File: src/rtl/ppc_types.sv
// Shared PowerPC integer-unit types: exception flags, CR0 field and buffered result entry.
package ppc_types;

    localparam int unsigned RsIdWidth = 5;

    typedef struct packed {
        logic ca;
        logic ov;
        logic ov_valid;
        logic cr0_valid;
    } cond_exception_t;

    typedef struct packed {
        logic lt;
        logic gt;
        logic eq;
        logic so;
    } cr0_t;

    // rs_id is sized by the package default; instances must keep RS_ID_WIDTH equal to it.
    typedef struct packed {
        logic [RsIdWidth-1:0] rs_id;
        logic [4:0]           reg_addr;
        logic [0:31]          result;
        cr0_t                 cr0;
        cond_exception_t      flags;
    } result_entry_t;

endpackage

File: src/rtl/exec_result_buffer_if.sv
// Result-to-CDB handshake bundle: the buffer presents the head entry, the arbiter grants it.
interface exec_result_buffer_if
    import ppc_types::*;
#(
    parameter int unsigned RS_ID_WIDTH = RsIdWidth
) ();

    logic                   cdb_valid;
    logic                   cdb_ready;
    logic [RS_ID_WIDTH-1:0] cdb_rs_id;
    logic [4:0]             cdb_reg_addr;
    logic [0:31]            cdb_result;
    logic [3:0]             cdb_cr0;
    cond_exception_t        cdb_flags;

    modport master (
        output cdb_valid, cdb_rs_id, cdb_reg_addr, cdb_result, cdb_cr0, cdb_flags,
        input  cdb_ready
    );

    modport slave (
        input  cdb_valid, cdb_rs_id, cdb_reg_addr, cdb_result, cdb_cr0, cdb_flags,
        output cdb_ready
    );

endinterface

File: src/rtl/cr0_compute.sv
// CR0 {LT,GT,EQ,SO} from a 32-bit result (bit 0 = MSB), its overflow flags and XER[SO].
module cr0_compute
    import ppc_types::*;
(
    input  logic [0:31] result,
    input  logic        ov_valid,
    input  logic        ov,
    input  logic        xer_so,
    output cr0_t        cr0
);

    logic is_zero;

    assign is_zero = (result == '0);

    always_comb begin
        cr0.lt = result[0];
        cr0.gt = ~result[0] & ~is_zero;
        cr0.eq = is_zero;
        cr0.so = xer_so | (ov_valid & ov);
    end

endmodule

File: src/rtl/exec_result_buffer.sv
// Credit-gated result FIFO between a fixed-latency execution unit and the CDB arbiter.
module exec_result_buffer
    import ppc_types::*;
#(
    parameter int unsigned RS_ID_WIDTH = RsIdWidth,
    parameter int unsigned DEPTH       = 4
) (
    input  logic                   clk,
    input  logic                   rst,
    input  logic                   issue_fire,
    output logic                   issue_allow,
    input  logic                   flush,
    input  logic                   xer_so,
    input  logic                   in_valid,
    input  logic [RS_ID_WIDTH-1:0] in_rs_id,
    input  logic [4:0]             in_reg_addr,
    input  logic [0:31]            in_result,
    input  cond_exception_t        in_cr0_xer,
    exec_result_buffer_if.master   cdb,
    output logic                   overflow_err
);

    localparam int unsigned PtrW = (DEPTH > 1) ? $clog2(DEPTH) : 1;
    localparam int unsigned CntW = $clog2(DEPTH + 1);
    localparam logic [CntW-1:0] Full = CntW'(DEPTH);

    result_entry_t   mem_q [DEPTH];
    result_entry_t   new_entry;
    result_entry_t   head;
    cr0_t            in_cr0;
    logic [PtrW-1:0] wr_ptr_q, wr_ptr_d, rd_ptr_q, rd_ptr_d;
    logic [CntW-1:0] count_q, count_d, in_flight_q, in_flight_d, discard_q, discard_d;
    logic            overflow_q, overflow_d;
    logic            discard_arrival, deq, enq, drop, dec_flight;

    cr0_compute u_cr0 (
        .result   (in_result),
        .ov_valid (in_cr0_xer.ov_valid),
        .ov       (in_cr0_xer.ov),
        .xer_so   (xer_so),
        .cr0      (in_cr0)
    );

    assign new_entry = '{rs_id:    RsIdWidth'(in_rs_id),
                         reg_addr: in_reg_addr,
                         result:   in_result,
                         cr0:      in_cr0,
                         flags:    in_cr0_xer};

    assign head             = mem_q[rd_ptr_q];
    assign cdb.cdb_valid    = (count_q != '0);
    assign cdb.cdb_rs_id    = RS_ID_WIDTH'(head.rs_id);
    assign cdb.cdb_reg_addr = head.reg_addr;
    assign cdb.cdb_result   = head.result;
    assign cdb.cdb_cr0      = head.cr0;
    assign cdb.cdb_flags    = head.flags;
    assign overflow_err     = overflow_q;

    // Reserving a slot per in-flight op guarantees every arrival finds room.
    assign issue_allow = ({1'b0, count_q} + {1'b0, in_flight_q}) < {1'b0, Full};

    always_comb begin
        discard_arrival = in_valid & (flush | (discard_q != '0));
        deq             = cdb.cdb_valid & cdb.cdb_ready & ~flush;
        enq             = in_valid & ~discard_arrival & ((count_q != Full) | deq);
        drop            = in_valid & ~discard_arrival & (count_q == Full) & ~deq;
        dec_flight      = in_valid & (in_flight_q != '0);

        in_flight_d = in_flight_q + CntW'(issue_fire) - CntW'(dec_flight);
        wr_ptr_d    = wr_ptr_q + PtrW'(enq);
        rd_ptr_d    = rd_ptr_q + PtrW'(deq);
        count_d     = count_q + CntW'(enq) - CntW'(deq);
        discard_d   = discard_q - CntW'(in_valid & (discard_q != '0));
        overflow_d  = overflow_q | drop;

        // Everything still in flight after this cycle (including a same-cycle issue) is discarded.
        if (flush) begin
            count_d   = '0;
            rd_ptr_d  = wr_ptr_q;
            discard_d = in_flight_d;
        end
    end

    always_ff @(posedge clk) begin
        if (rst) begin
            wr_ptr_q    <= '0;
            rd_ptr_q    <= '0;
            count_q     <= '0;
            in_flight_q <= '0;
            discard_q   <= '0;
            overflow_q  <= 1'b0;
            for (int i = 0; i < int'(DEPTH); i++) begin
                mem_q[i] <= '0;
            end
        end else begin
            wr_ptr_q    <= wr_ptr_d;
            rd_ptr_q    <= rd_ptr_d;
            count_q     <= count_d;
            in_flight_q <= in_flight_d;
            discard_q   <= discard_d;
            overflow_q  <= overflow_d;
            if (enq) begin
                mem_q[wr_ptr_q] <= new_entry;
            end
        end
    end

endmodule

File: src/flat_wrapper.sv
// flat-port wrapper written by rule: the top's interface ports become plain ports
module exec_result_buffer_flat import ppc_types::*;
#(
    parameter int unsigned RS_ID_WIDTH = RsIdWidth,
    parameter int unsigned DEPTH       = 4
)
  (clk, rst, issue_fire, issue_allow, flush, xer_so, in_valid, in_rs_id, in_reg_addr, in_result, in_cr0_xer, overflow_err, cdb_cdb_valid, cdb_cdb_rs_id, cdb_cdb_reg_addr, cdb_cdb_result, cdb_cdb_cr0, cdb_cdb_flags, cdb_cdb_ready);
  exec_result_buffer_if #(.RS_ID_WIDTH(RS_ID_WIDTH)) cdb_i ();
  input  logic clk;
  input  logic rst;
  input  logic issue_fire;
  output logic issue_allow;
  input  logic flush;
  input  logic xer_so;
  input  logic in_valid;
  input  logic [RS_ID_WIDTH-1:0] in_rs_id;
  input  logic [4:0] in_reg_addr;
  input  logic [0:31] in_result;
  input  cond_exception_t in_cr0_xer;
  output logic overflow_err;
  output wire logic [$bits(cdb_i.cdb_valid)-1:0] cdb_cdb_valid;
  output wire logic [$bits(cdb_i.cdb_rs_id)-1:0] cdb_cdb_rs_id;
  output wire logic [$bits(cdb_i.cdb_reg_addr)-1:0] cdb_cdb_reg_addr;
  output wire logic [$bits(cdb_i.cdb_result)-1:0] cdb_cdb_result;
  output wire logic [$bits(cdb_i.cdb_cr0)-1:0] cdb_cdb_cr0;
  output wire logic [$bits(cdb_i.cdb_flags)-1:0] cdb_cdb_flags;
  input wire logic [$bits(cdb_i.cdb_ready)-1:0] cdb_cdb_ready;
  assign cdb_cdb_valid = cdb_i.cdb_valid;
  assign cdb_cdb_rs_id = cdb_i.cdb_rs_id;
  assign cdb_cdb_reg_addr = cdb_i.cdb_reg_addr;
  assign cdb_cdb_result = cdb_i.cdb_result;
  assign cdb_cdb_cr0 = cdb_i.cdb_cr0;
  assign cdb_cdb_flags = cdb_i.cdb_flags;
  assign cdb_i.cdb_ready = cdb_cdb_ready;
  exec_result_buffer #(.RS_ID_WIDTH(RS_ID_WIDTH), .DEPTH(DEPTH)) u_core (.clk(clk), .rst(rst), .issue_fire(issue_fire), .issue_allow(issue_allow), .flush(flush), .xer_so(xer_so), .in_valid(in_valid), .in_rs_id(in_rs_id), .in_reg_addr(in_reg_addr), .in_result(in_result), .in_cr0_xer(in_cr0_xer), .cdb(cdb_i), .overflow_err(overflow_err));
endmodule
File: config.mk
export PLATFORM = asap7
export DESIGN_NAME = exec_result_buffer_flat
export DESIGN_NICKNAME = d
export VERILOG_FILES = /design/src/rtl/ppc_types.sv /design/src/rtl/exec_result_buffer_if.sv /design/src/rtl/cr0_compute.sv /design/src/rtl/exec_result_buffer.sv /design/src/flat_wrapper.sv
export SDC_FILE = /design/constraint.sdc
export NUM_CORES = 1
export LEC_CHECK = 0
export ABC_AREA = 1
export BUFFER_PORTS_ARGS = -buffer_cell BUFx2_ASAP7_75t_R
export CAP_MARGIN = 5
export CORE_MARGIN = 1
export CORE_UTILIZATION = 60
export CORNER = TC
export CTS_CLUSTER_SIZE = 25
export DETAILED_ROUTE_END_ITERATION = 10
export PLACE_DENSITY_LB_ADDON = 0.08
export SLEW_MARGIN = 20
export SYNTH_ARGS = -nofsm -noshare
export SYNTH_HDL_FRONTEND = slang
export SYNTH_SLANG_ARGS = --single-unit
export TNS_END_PERCENT = 5
File: constraint.sdc
# times in ps, capacitances in fF
create_clock -name clk -period 390 [get_ports clk]
set_input_delay 19.5 -clock clk [delete_from_list [all_inputs] [get_ports clk]]
set_output_delay 19.5 -clock clk [all_outputs]
set_load 2 [all_outputs]
==> results of run 1 <==
## metal layers
layer  vias to the layer above  share of wire
M7                           -              0
M6                           0              0
M5                           0          0.027
M4                         109           0.11
M3                         643           0.50
M2                        5747           0.36
M1                        4102              -
## cells in the final DEF, fill, tap and decap left out, types with 7 or more instances in the layout
master    Yosys  layout
BUFx2        64     307
BUFx3         6       7
BUFx4f        4       9
BUFx8         0      22
OAI22x1     144     144
DFFHQNx1    210     208
OA21x2       10      10
OAI21x1     107     107
NAND3x1       9       9
NOR2x1       25      25
BUFx6f       11      17
AO21x1      200     199
NAND2x2      16      16
NAND2x1     100     100
INVx1        89      86
## worst min path at each step
stage | from | end | slack (ps) | cells after the start
6_report | in_result[17] | u_core.mem_q[3][22] | 5 | 5
3_3_place_gp | in_result[24] | u_core.mem_q[0][15] | 47 | 3
5_1_grt | in_reg_addr[2] | u_core.mem_q[3][42] | 0.3 | 6
2_1_floorplan | in_result[29] | u_core.mem_q[0][10] | 24 | 2
4_1_cts | in_result[17] | u_core.mem_q[3][22] | 0.1 | 5
3_5_place_dp | in_result[24] | u_core.mem_q[0][15] | 47 | 3
## cells by family after synthesis
| group | after synthesis |
|---|---|
| compound gates | 471 |
| xor+xnor | 6 |
| fa+ha+maj | 1 |
| buf+inv | 180 |
| flops | 210 |
| simple gates | 166 |
## worst reg2reg max path: stages, from the launching register on
cell	delay, ps
DFFHQNx1	78
NAND2x2	23
NOR2x1	18
NAND2x2	24
NAND2x2	19
NOR2x2	24
BUFx6f	47
OAI21x1	47
BUFx2	32
OAI21x1	16
BUFx2	19
## flip-flops by register name (all words and copies together), names as in the netlist
signal / count
u_core.overflow_err: 1
u_core.mem_q: 196
u_core.in_flight_q: 3
u_core.count_q: 3
u_core.rd_ptr_q: 2
u_core.discard_q: 3
u_core.wr_ptr_q: 2
## stage by stage
step | worst slack, ps | hold slack [ps] | power [µW]
2_1_floorplan | 104 | 24.4 | 979
3_3_place_gp | 59.1 | 46.8 | 1030
3_5_place_dp | 56.4 | 47.3 | 1040
4_1_cts | 8.32 | 0.113 | 1560
5_1_grt | 0.322 | 0.309 | 1590
6_report | -12.3 | 4.53 | 1550
## power breakdown
group | internal [µW] | switching (µW) | leakage [µW] | total (µW)
clock network | 279 | 223 | 0.00784 | 502
logic | 144 | 205 | 0.0970 | 349
registers | 684 | 19.0 | 0.0462 | 703
total | 1110 | 447 | 0.151 | 1550
## what timing repair did
| action | CTS | global route |
|---|---|---|
| resized for setup | 0 | 1 |
| hold buffers | 193 | 0 |
| endpoints found under the setup margin | 0 | 11 |
| hold endpoints to repair | 201 | 0 |
## cell type report
class,instances,area [µm²],share of cell area
Multi-Input combinational cell,644,70.7,0.414
Inverter,93,4.23,0.0248
Timing Repair Buffer,323,25.0,0.147
Tap cell,114,3.32,0.0195
Clock inverter,1,0.0729,0.000427
Clock buffer,44,6.07,0.0355
Sequential cell,210,61.3,0.359
==> metrics.txt, run 1 <==
outcome finished with violations; failing checks negative setup slack; Max Cap Viol 0; DR WL M4 340 µm; internal reg-to-reg setup slack 30 ps; count leader, synth DFFHQNx1; PortBufs 105; relative slew slack 0.273; Slew Limit Fails 0; critical setup path kind flop to output port; Total Nets Final 1351; clock transition at the registers of the reported paths 17 ps; CP startpoint kind flop; Die Wd 17.5 µm; final setup margin -12.3 ps; die area 306 µm²; M3 routed WL 1550 µm; XOR/XNOR share of the synthesized area 0.00669; Hold WC Path Type input pin to flop; GRT M3 Usage 0.259; vias 10600; placed cells 1191; DRT M2 WL 1120 µm; worst reg2reg endpoint u_core.mem_q[3][4]; crit path DAT 383 ps; detailed placer's ending HPWL 1740 µm; non-filler cells, final 1429; drt total wl 3100 µm; Final Hold Fails 0; flops & latches, synth 210; Critical Path Sink cdb_cdb_result[1]; CTS sink cnt 210; P per Cell Area 9110 mW/mm²; Fmax 2.49 GHz; ys async rst share 0; share of the synthesized area in the top cell type 0.426; reg-to-reg startpoint u_core.count_q[1]; Compound-Gate Fraction of Synth Area 0.370; Worst setup EP type output port; vias in the first global route 9989; Clock Latency Late Sink 95 ps; Avg Inst Size Synth 0.139 µm²; IR drop worst, VDD 0.00435 V; M2 usage 0.288; DRC viols 0; fraction of layout cells with a size suffix above 1 0.319; num rows 57; CP max FO 98; Worst Setup SP u_core.rd_ptr_q[0]; number of diodes 0; CORE AREA 238 µm²; CTS buffer count 25; CP max stage delay 69 ps; Post-Syn Nets 1088; GRT Overall Usage 0.123; Worst-Margin Slew 233 ps; Final setup viols 27; Crit-path slowest cell DFFHQNx2; Post-DP Area 150 µm²; CTS Root Cell BUFx4; largest net degree at the start of global routing 99; M4 Track Usage GR 0.0222; Ports 106; Synth Instances 1034; ratio of final minimum period to clock period 1.03; Vias/cell 7.42; DRT antenna net count 0; most common library cells after synthesis 210 x DFFHQNx1, 200 x AO21x1, 144 x OAI22x1; CTS tree done; Top Usage Layer GRT M2; R2R depth 10; Most used DFF post-synth DFFHQNx1; post-route cell area 171 µm²; most frequent CP cell AO21x1; simple-gate portion of the synthesized area 0.113; Tmin final 402 ps; final core utilization 0.718; Synth cell types 31; combinational family with the most area after synthesis compound AO/OA/AOI/OAI gates; Iteration-0 DRC Markers 145; Area Growth Syn to Fin 18.6%; ranking of synthesized cells by area DFFHQNx1 43%, OAI22x1 15%, AO21x1 12%; Largest delay share family, worst path compound AO/OA/AOI/OAI gates; first-pass GRT wire length 4890 µm; sequential share of the synthesized area 0.426; Die Y 17.5 µm; final-layout fill cell count 1210; WL/cell 2.17 µm; # H-tree levels 1; Leak Pwr 0.151 µW; crit-path cells BUFx6f, AO21x1, AO21x1, NAND2x1, BUFx2; Setup Skew 5.79 ps; total gr overflow 0; Bufs and invs on worst path 2; Post-CTS Setup Inserts 0; unrepaired setup endpoints after global routing no; Worst EP required 371 ps; Final TNS setup -146 ps; adder-cell share of the synthesized area 0.00142; number of cells on the critical path 5; GP Congestion 0.535; initial core utilization 0.605; Post-Syn Area 144 µm²; area leader, netlist DFFHQNx1; first-pass iteration count of the detailed router 6; Yosys Warn Count 1; clock tree buffer depth 3
Note: power is estimated with default switching activity, not from simulation.
==> inputs of run 2 (changes only) <==
CORE_UTILIZATION = 64   (was 60)
clock period = 495 ps   (was 390 ps; I/O delays follow)
==> run 2 against run 1 <==
Against the previous run: flip-flop and latch count is the same; the flow now finishes without violations; clock-buffer cell count shrank 9; clock power shrank 29%; worst setup slack gained 120 ps; final cell count shrank 4.7%; worst hold slack lost 2.5 ps; critical path depth grew 2; via count shrank 3.1%; non-clock buffer count shrank 54; total power shrank 24%.
==> metrics.txt, run 2 (same netlist as run 1, synthesis figures left out) <==
post-route cell area 165 µm² (was 171 µm²); DRT M2 WL 1060 µm (was 1120 µm); post-cts gate resize count 0 (unchanged); Final setup viols 0 (was 27); max reg flops 196 (unchanged); Die Y 17.0 µm (was 17.5 µm); detailed placer's ending HPWL 1700 µm (was 1740 µm); Post-DP Area 149 µm² (was 150 µm²); unrepaired setup endpoints after global routing no (unchanged); CTS tree done (unchanged); WL/cell 2.17 µm (about the same); Net Sw Frac 0.290 (was 0.287); die area 289 µm² (was 306 µm²); Fmax 2.56 GHz; CTS buffer count 25 (unchanged); Setup Skew 4.96 ps (was 5.79 ps); CP startpoint kind flop (unchanged); most common cell after layout, fill and taps aside BUFx2 (unchanged); Final Hold Fails 0 (unchanged); Cell Int Power 833 µW (was 1110 µW); initial core utilization 0.648 (was 0.605); drt total wl 2960 µm (was 3100 µm); first-pass GRT wire length 4680 µm (was 4890 µm); Comb pwr share 0.224 (about the same); M3 routed WL 1490 µm (was 1550 µm); crit path DAT 365 ps (was 383 ps); DRC viols 0 (unchanged); Seq pwr share 0.472 (was 0.453); Hold WC Path Type input pin to flop (unchanged); Final TNS setup 0 ps (was -146 ps); Slew Limit Fails 0 (unchanged); placed cells 1180 (was 1191); crit-path cells INVx3, BUFx16f, BUFx16f, AO21x1, AO21x1, NAND2x1, BUFx2 (was BUFx6f, AO21x1, AO21x1, NAND2x1, BUFx2); vias in the first global route 9711 (was 9989); outcome finished clean (was finished with violations); clock power share 0.304 (was 0.323); P per Cell Area 7100 mW/mm² (was 9110 mW/mm²); PortBufs 105 (unchanged); Die Wd 17.0 µm (was 17.5 µm); Largest Register u_core.mem_q (unchanged); number of diodes 0 (unchanged); Max Cap Viol 0 (unchanged); GP Congestion 0.538 (was 0.535); Clock Latency Late Sink 94 ps (was 95 ps); total power 1170 µW (was 1550 µW); # H-tree levels 1 (unchanged); DR WL M4 318 µm (was 340 µm); Sw Pwr 341 µW (was 447 µW); CP max stage delay 64 ps (was 69 ps); Worst-Margin Slew 227 ps (was 233 ps); Crit-path slowest cell DFFHQNx2 (unchanged); vias 10300 (was 10600); GRT Overall Usage 0.124 (was 0.123); relative slew slack 0.291 (was 0.273); num rows 55 (was 57); Leak Pwr 0.144 µW (was 0.151 µW); Worst EP required 470 ps (was 371 ps); total gr overflow 0 (unchanged); Largest delay share family, worst path buffers and inverters (was compound AO/OA/AOI/OAI gates); IR drop worst, VDD 0.00251 V (was 0.00435 V); Total Nets Final 1297 (was 1351); Vias/cell 7.55 (was 7.42); Worst setup EP type output port (unchanged); Bufs and invs on worst path 4 (was 2); CORE AREA 222 µm² (was 238 µm²); non-filler cells, final 1362 (was 1429); CTS sink cnt 210 (unchanged); Tmin final 390 ps; fraction of layout cells with a size suffix above 1 0.285 (was 0.319); Iteration-0 DRC Markers 156 (was 145); clock transition at the registers of the reported paths 15 ps (was 17 ps); Area Growth Syn to Fin 15.0% (was 18.6%); first-pass iteration count of the detailed router 3 (was 6); CP max FO 43 (was 98); Ports 106 (unchanged); CTS Root Cell BUFx4 (unchanged); worst-case hold slack 2.01 ps (was 4.53 ps); DRT antenna net count 0 (unchanged); largest net degree at the start of global routing 99 (unchanged); ratio of final minimum period to clock period 0.788; critical setup path kind flop to output port (unchanged); most frequent cells in the layout 255 x BUFx2, 208 x DFFHQNx1, 199 x AO21x1 (was 307 x BUFx2, 208 x DFFHQNx1, 199 x AO21x1); clock tree buffer depth 3 (unchanged)
[run 2: changes by cell type in the layout (fill, tap and decap cells not counted), sizes merged]
cell	delta
BUF	-63
[run 2: worst min-delay path, stage by stage]
cell	delay [ps]
BUFx2	15
BUFx2	17
BUFx2	18
NAND2x1	24
OAI21x1	12
[run 2: what timing repair did]
item / CTS / global route
setup buffers: 0 / 0
endpoints found under the hold margin: 201 / 9
hold buffers: 135 / 9
[run 2: per-stage QoR]
stage                     setup slack (ps)   util
after floorplan                        209      -
after global placement                 132  0.672
after detailed placement               129  0.672
after CTS                             83.0  0.739
after global routing                  94.1  0.745
final                                  105  0.745
[run 2: power groups by stage]
stage               clock [µW]  sequential (µW)  combinational (µW)
detailed placement           0              571                 240
finish                     357              555                 263
global placement             0              571                 239
global route               375              555                 274
CTS                        359              555                 259
floorplan                    0              569                 203
[run 2: worst paths after layout]
| path | from | to | slack, ps | depth (start not counted) |
|---|---|---|---|---|
| worst max-delay path | u_core.rd_ptr_q[0] | cdb_cdb_cr0[3] | 105 | 7 |
| worst min register to register | u_core.mem_q[1][13] | u_core.mem_q[1][13] | 50 | 1 |
| worst max register to register | u_core.count_q[1] | u_core.mem_q[0][15] | 124 | 9 |
| worst min-delay path | in_reg_addr[3] | u_core.mem_q[3][43] | 2 | 5 |
[run 2: area by class of cell]
| cell class | instances | area [µm²] |
|---|---|---|
| multi-input combinational | 644 | 70.7 |
| sequential | 210 | 61.3 |
| fill | 1148 | 56.6 |
| timing repair buffer | 269 | 20.9 |
| clock buffer | 35 | 5.06 |
| inverter | 93 | 4.21 |
| tap | 110 | 3.21 |
| clock inverter | 1 | 0.117 |
[run 2: per-layer routing]
metal / part of all wire / GRT usage
M7: 0 / 0
M6: 0 / 0
M5: 0.032 / 0.0261
M4: 0.11 / 0.0241
M3: 0.50 / 0.263
M2: 0.36 / 0.288
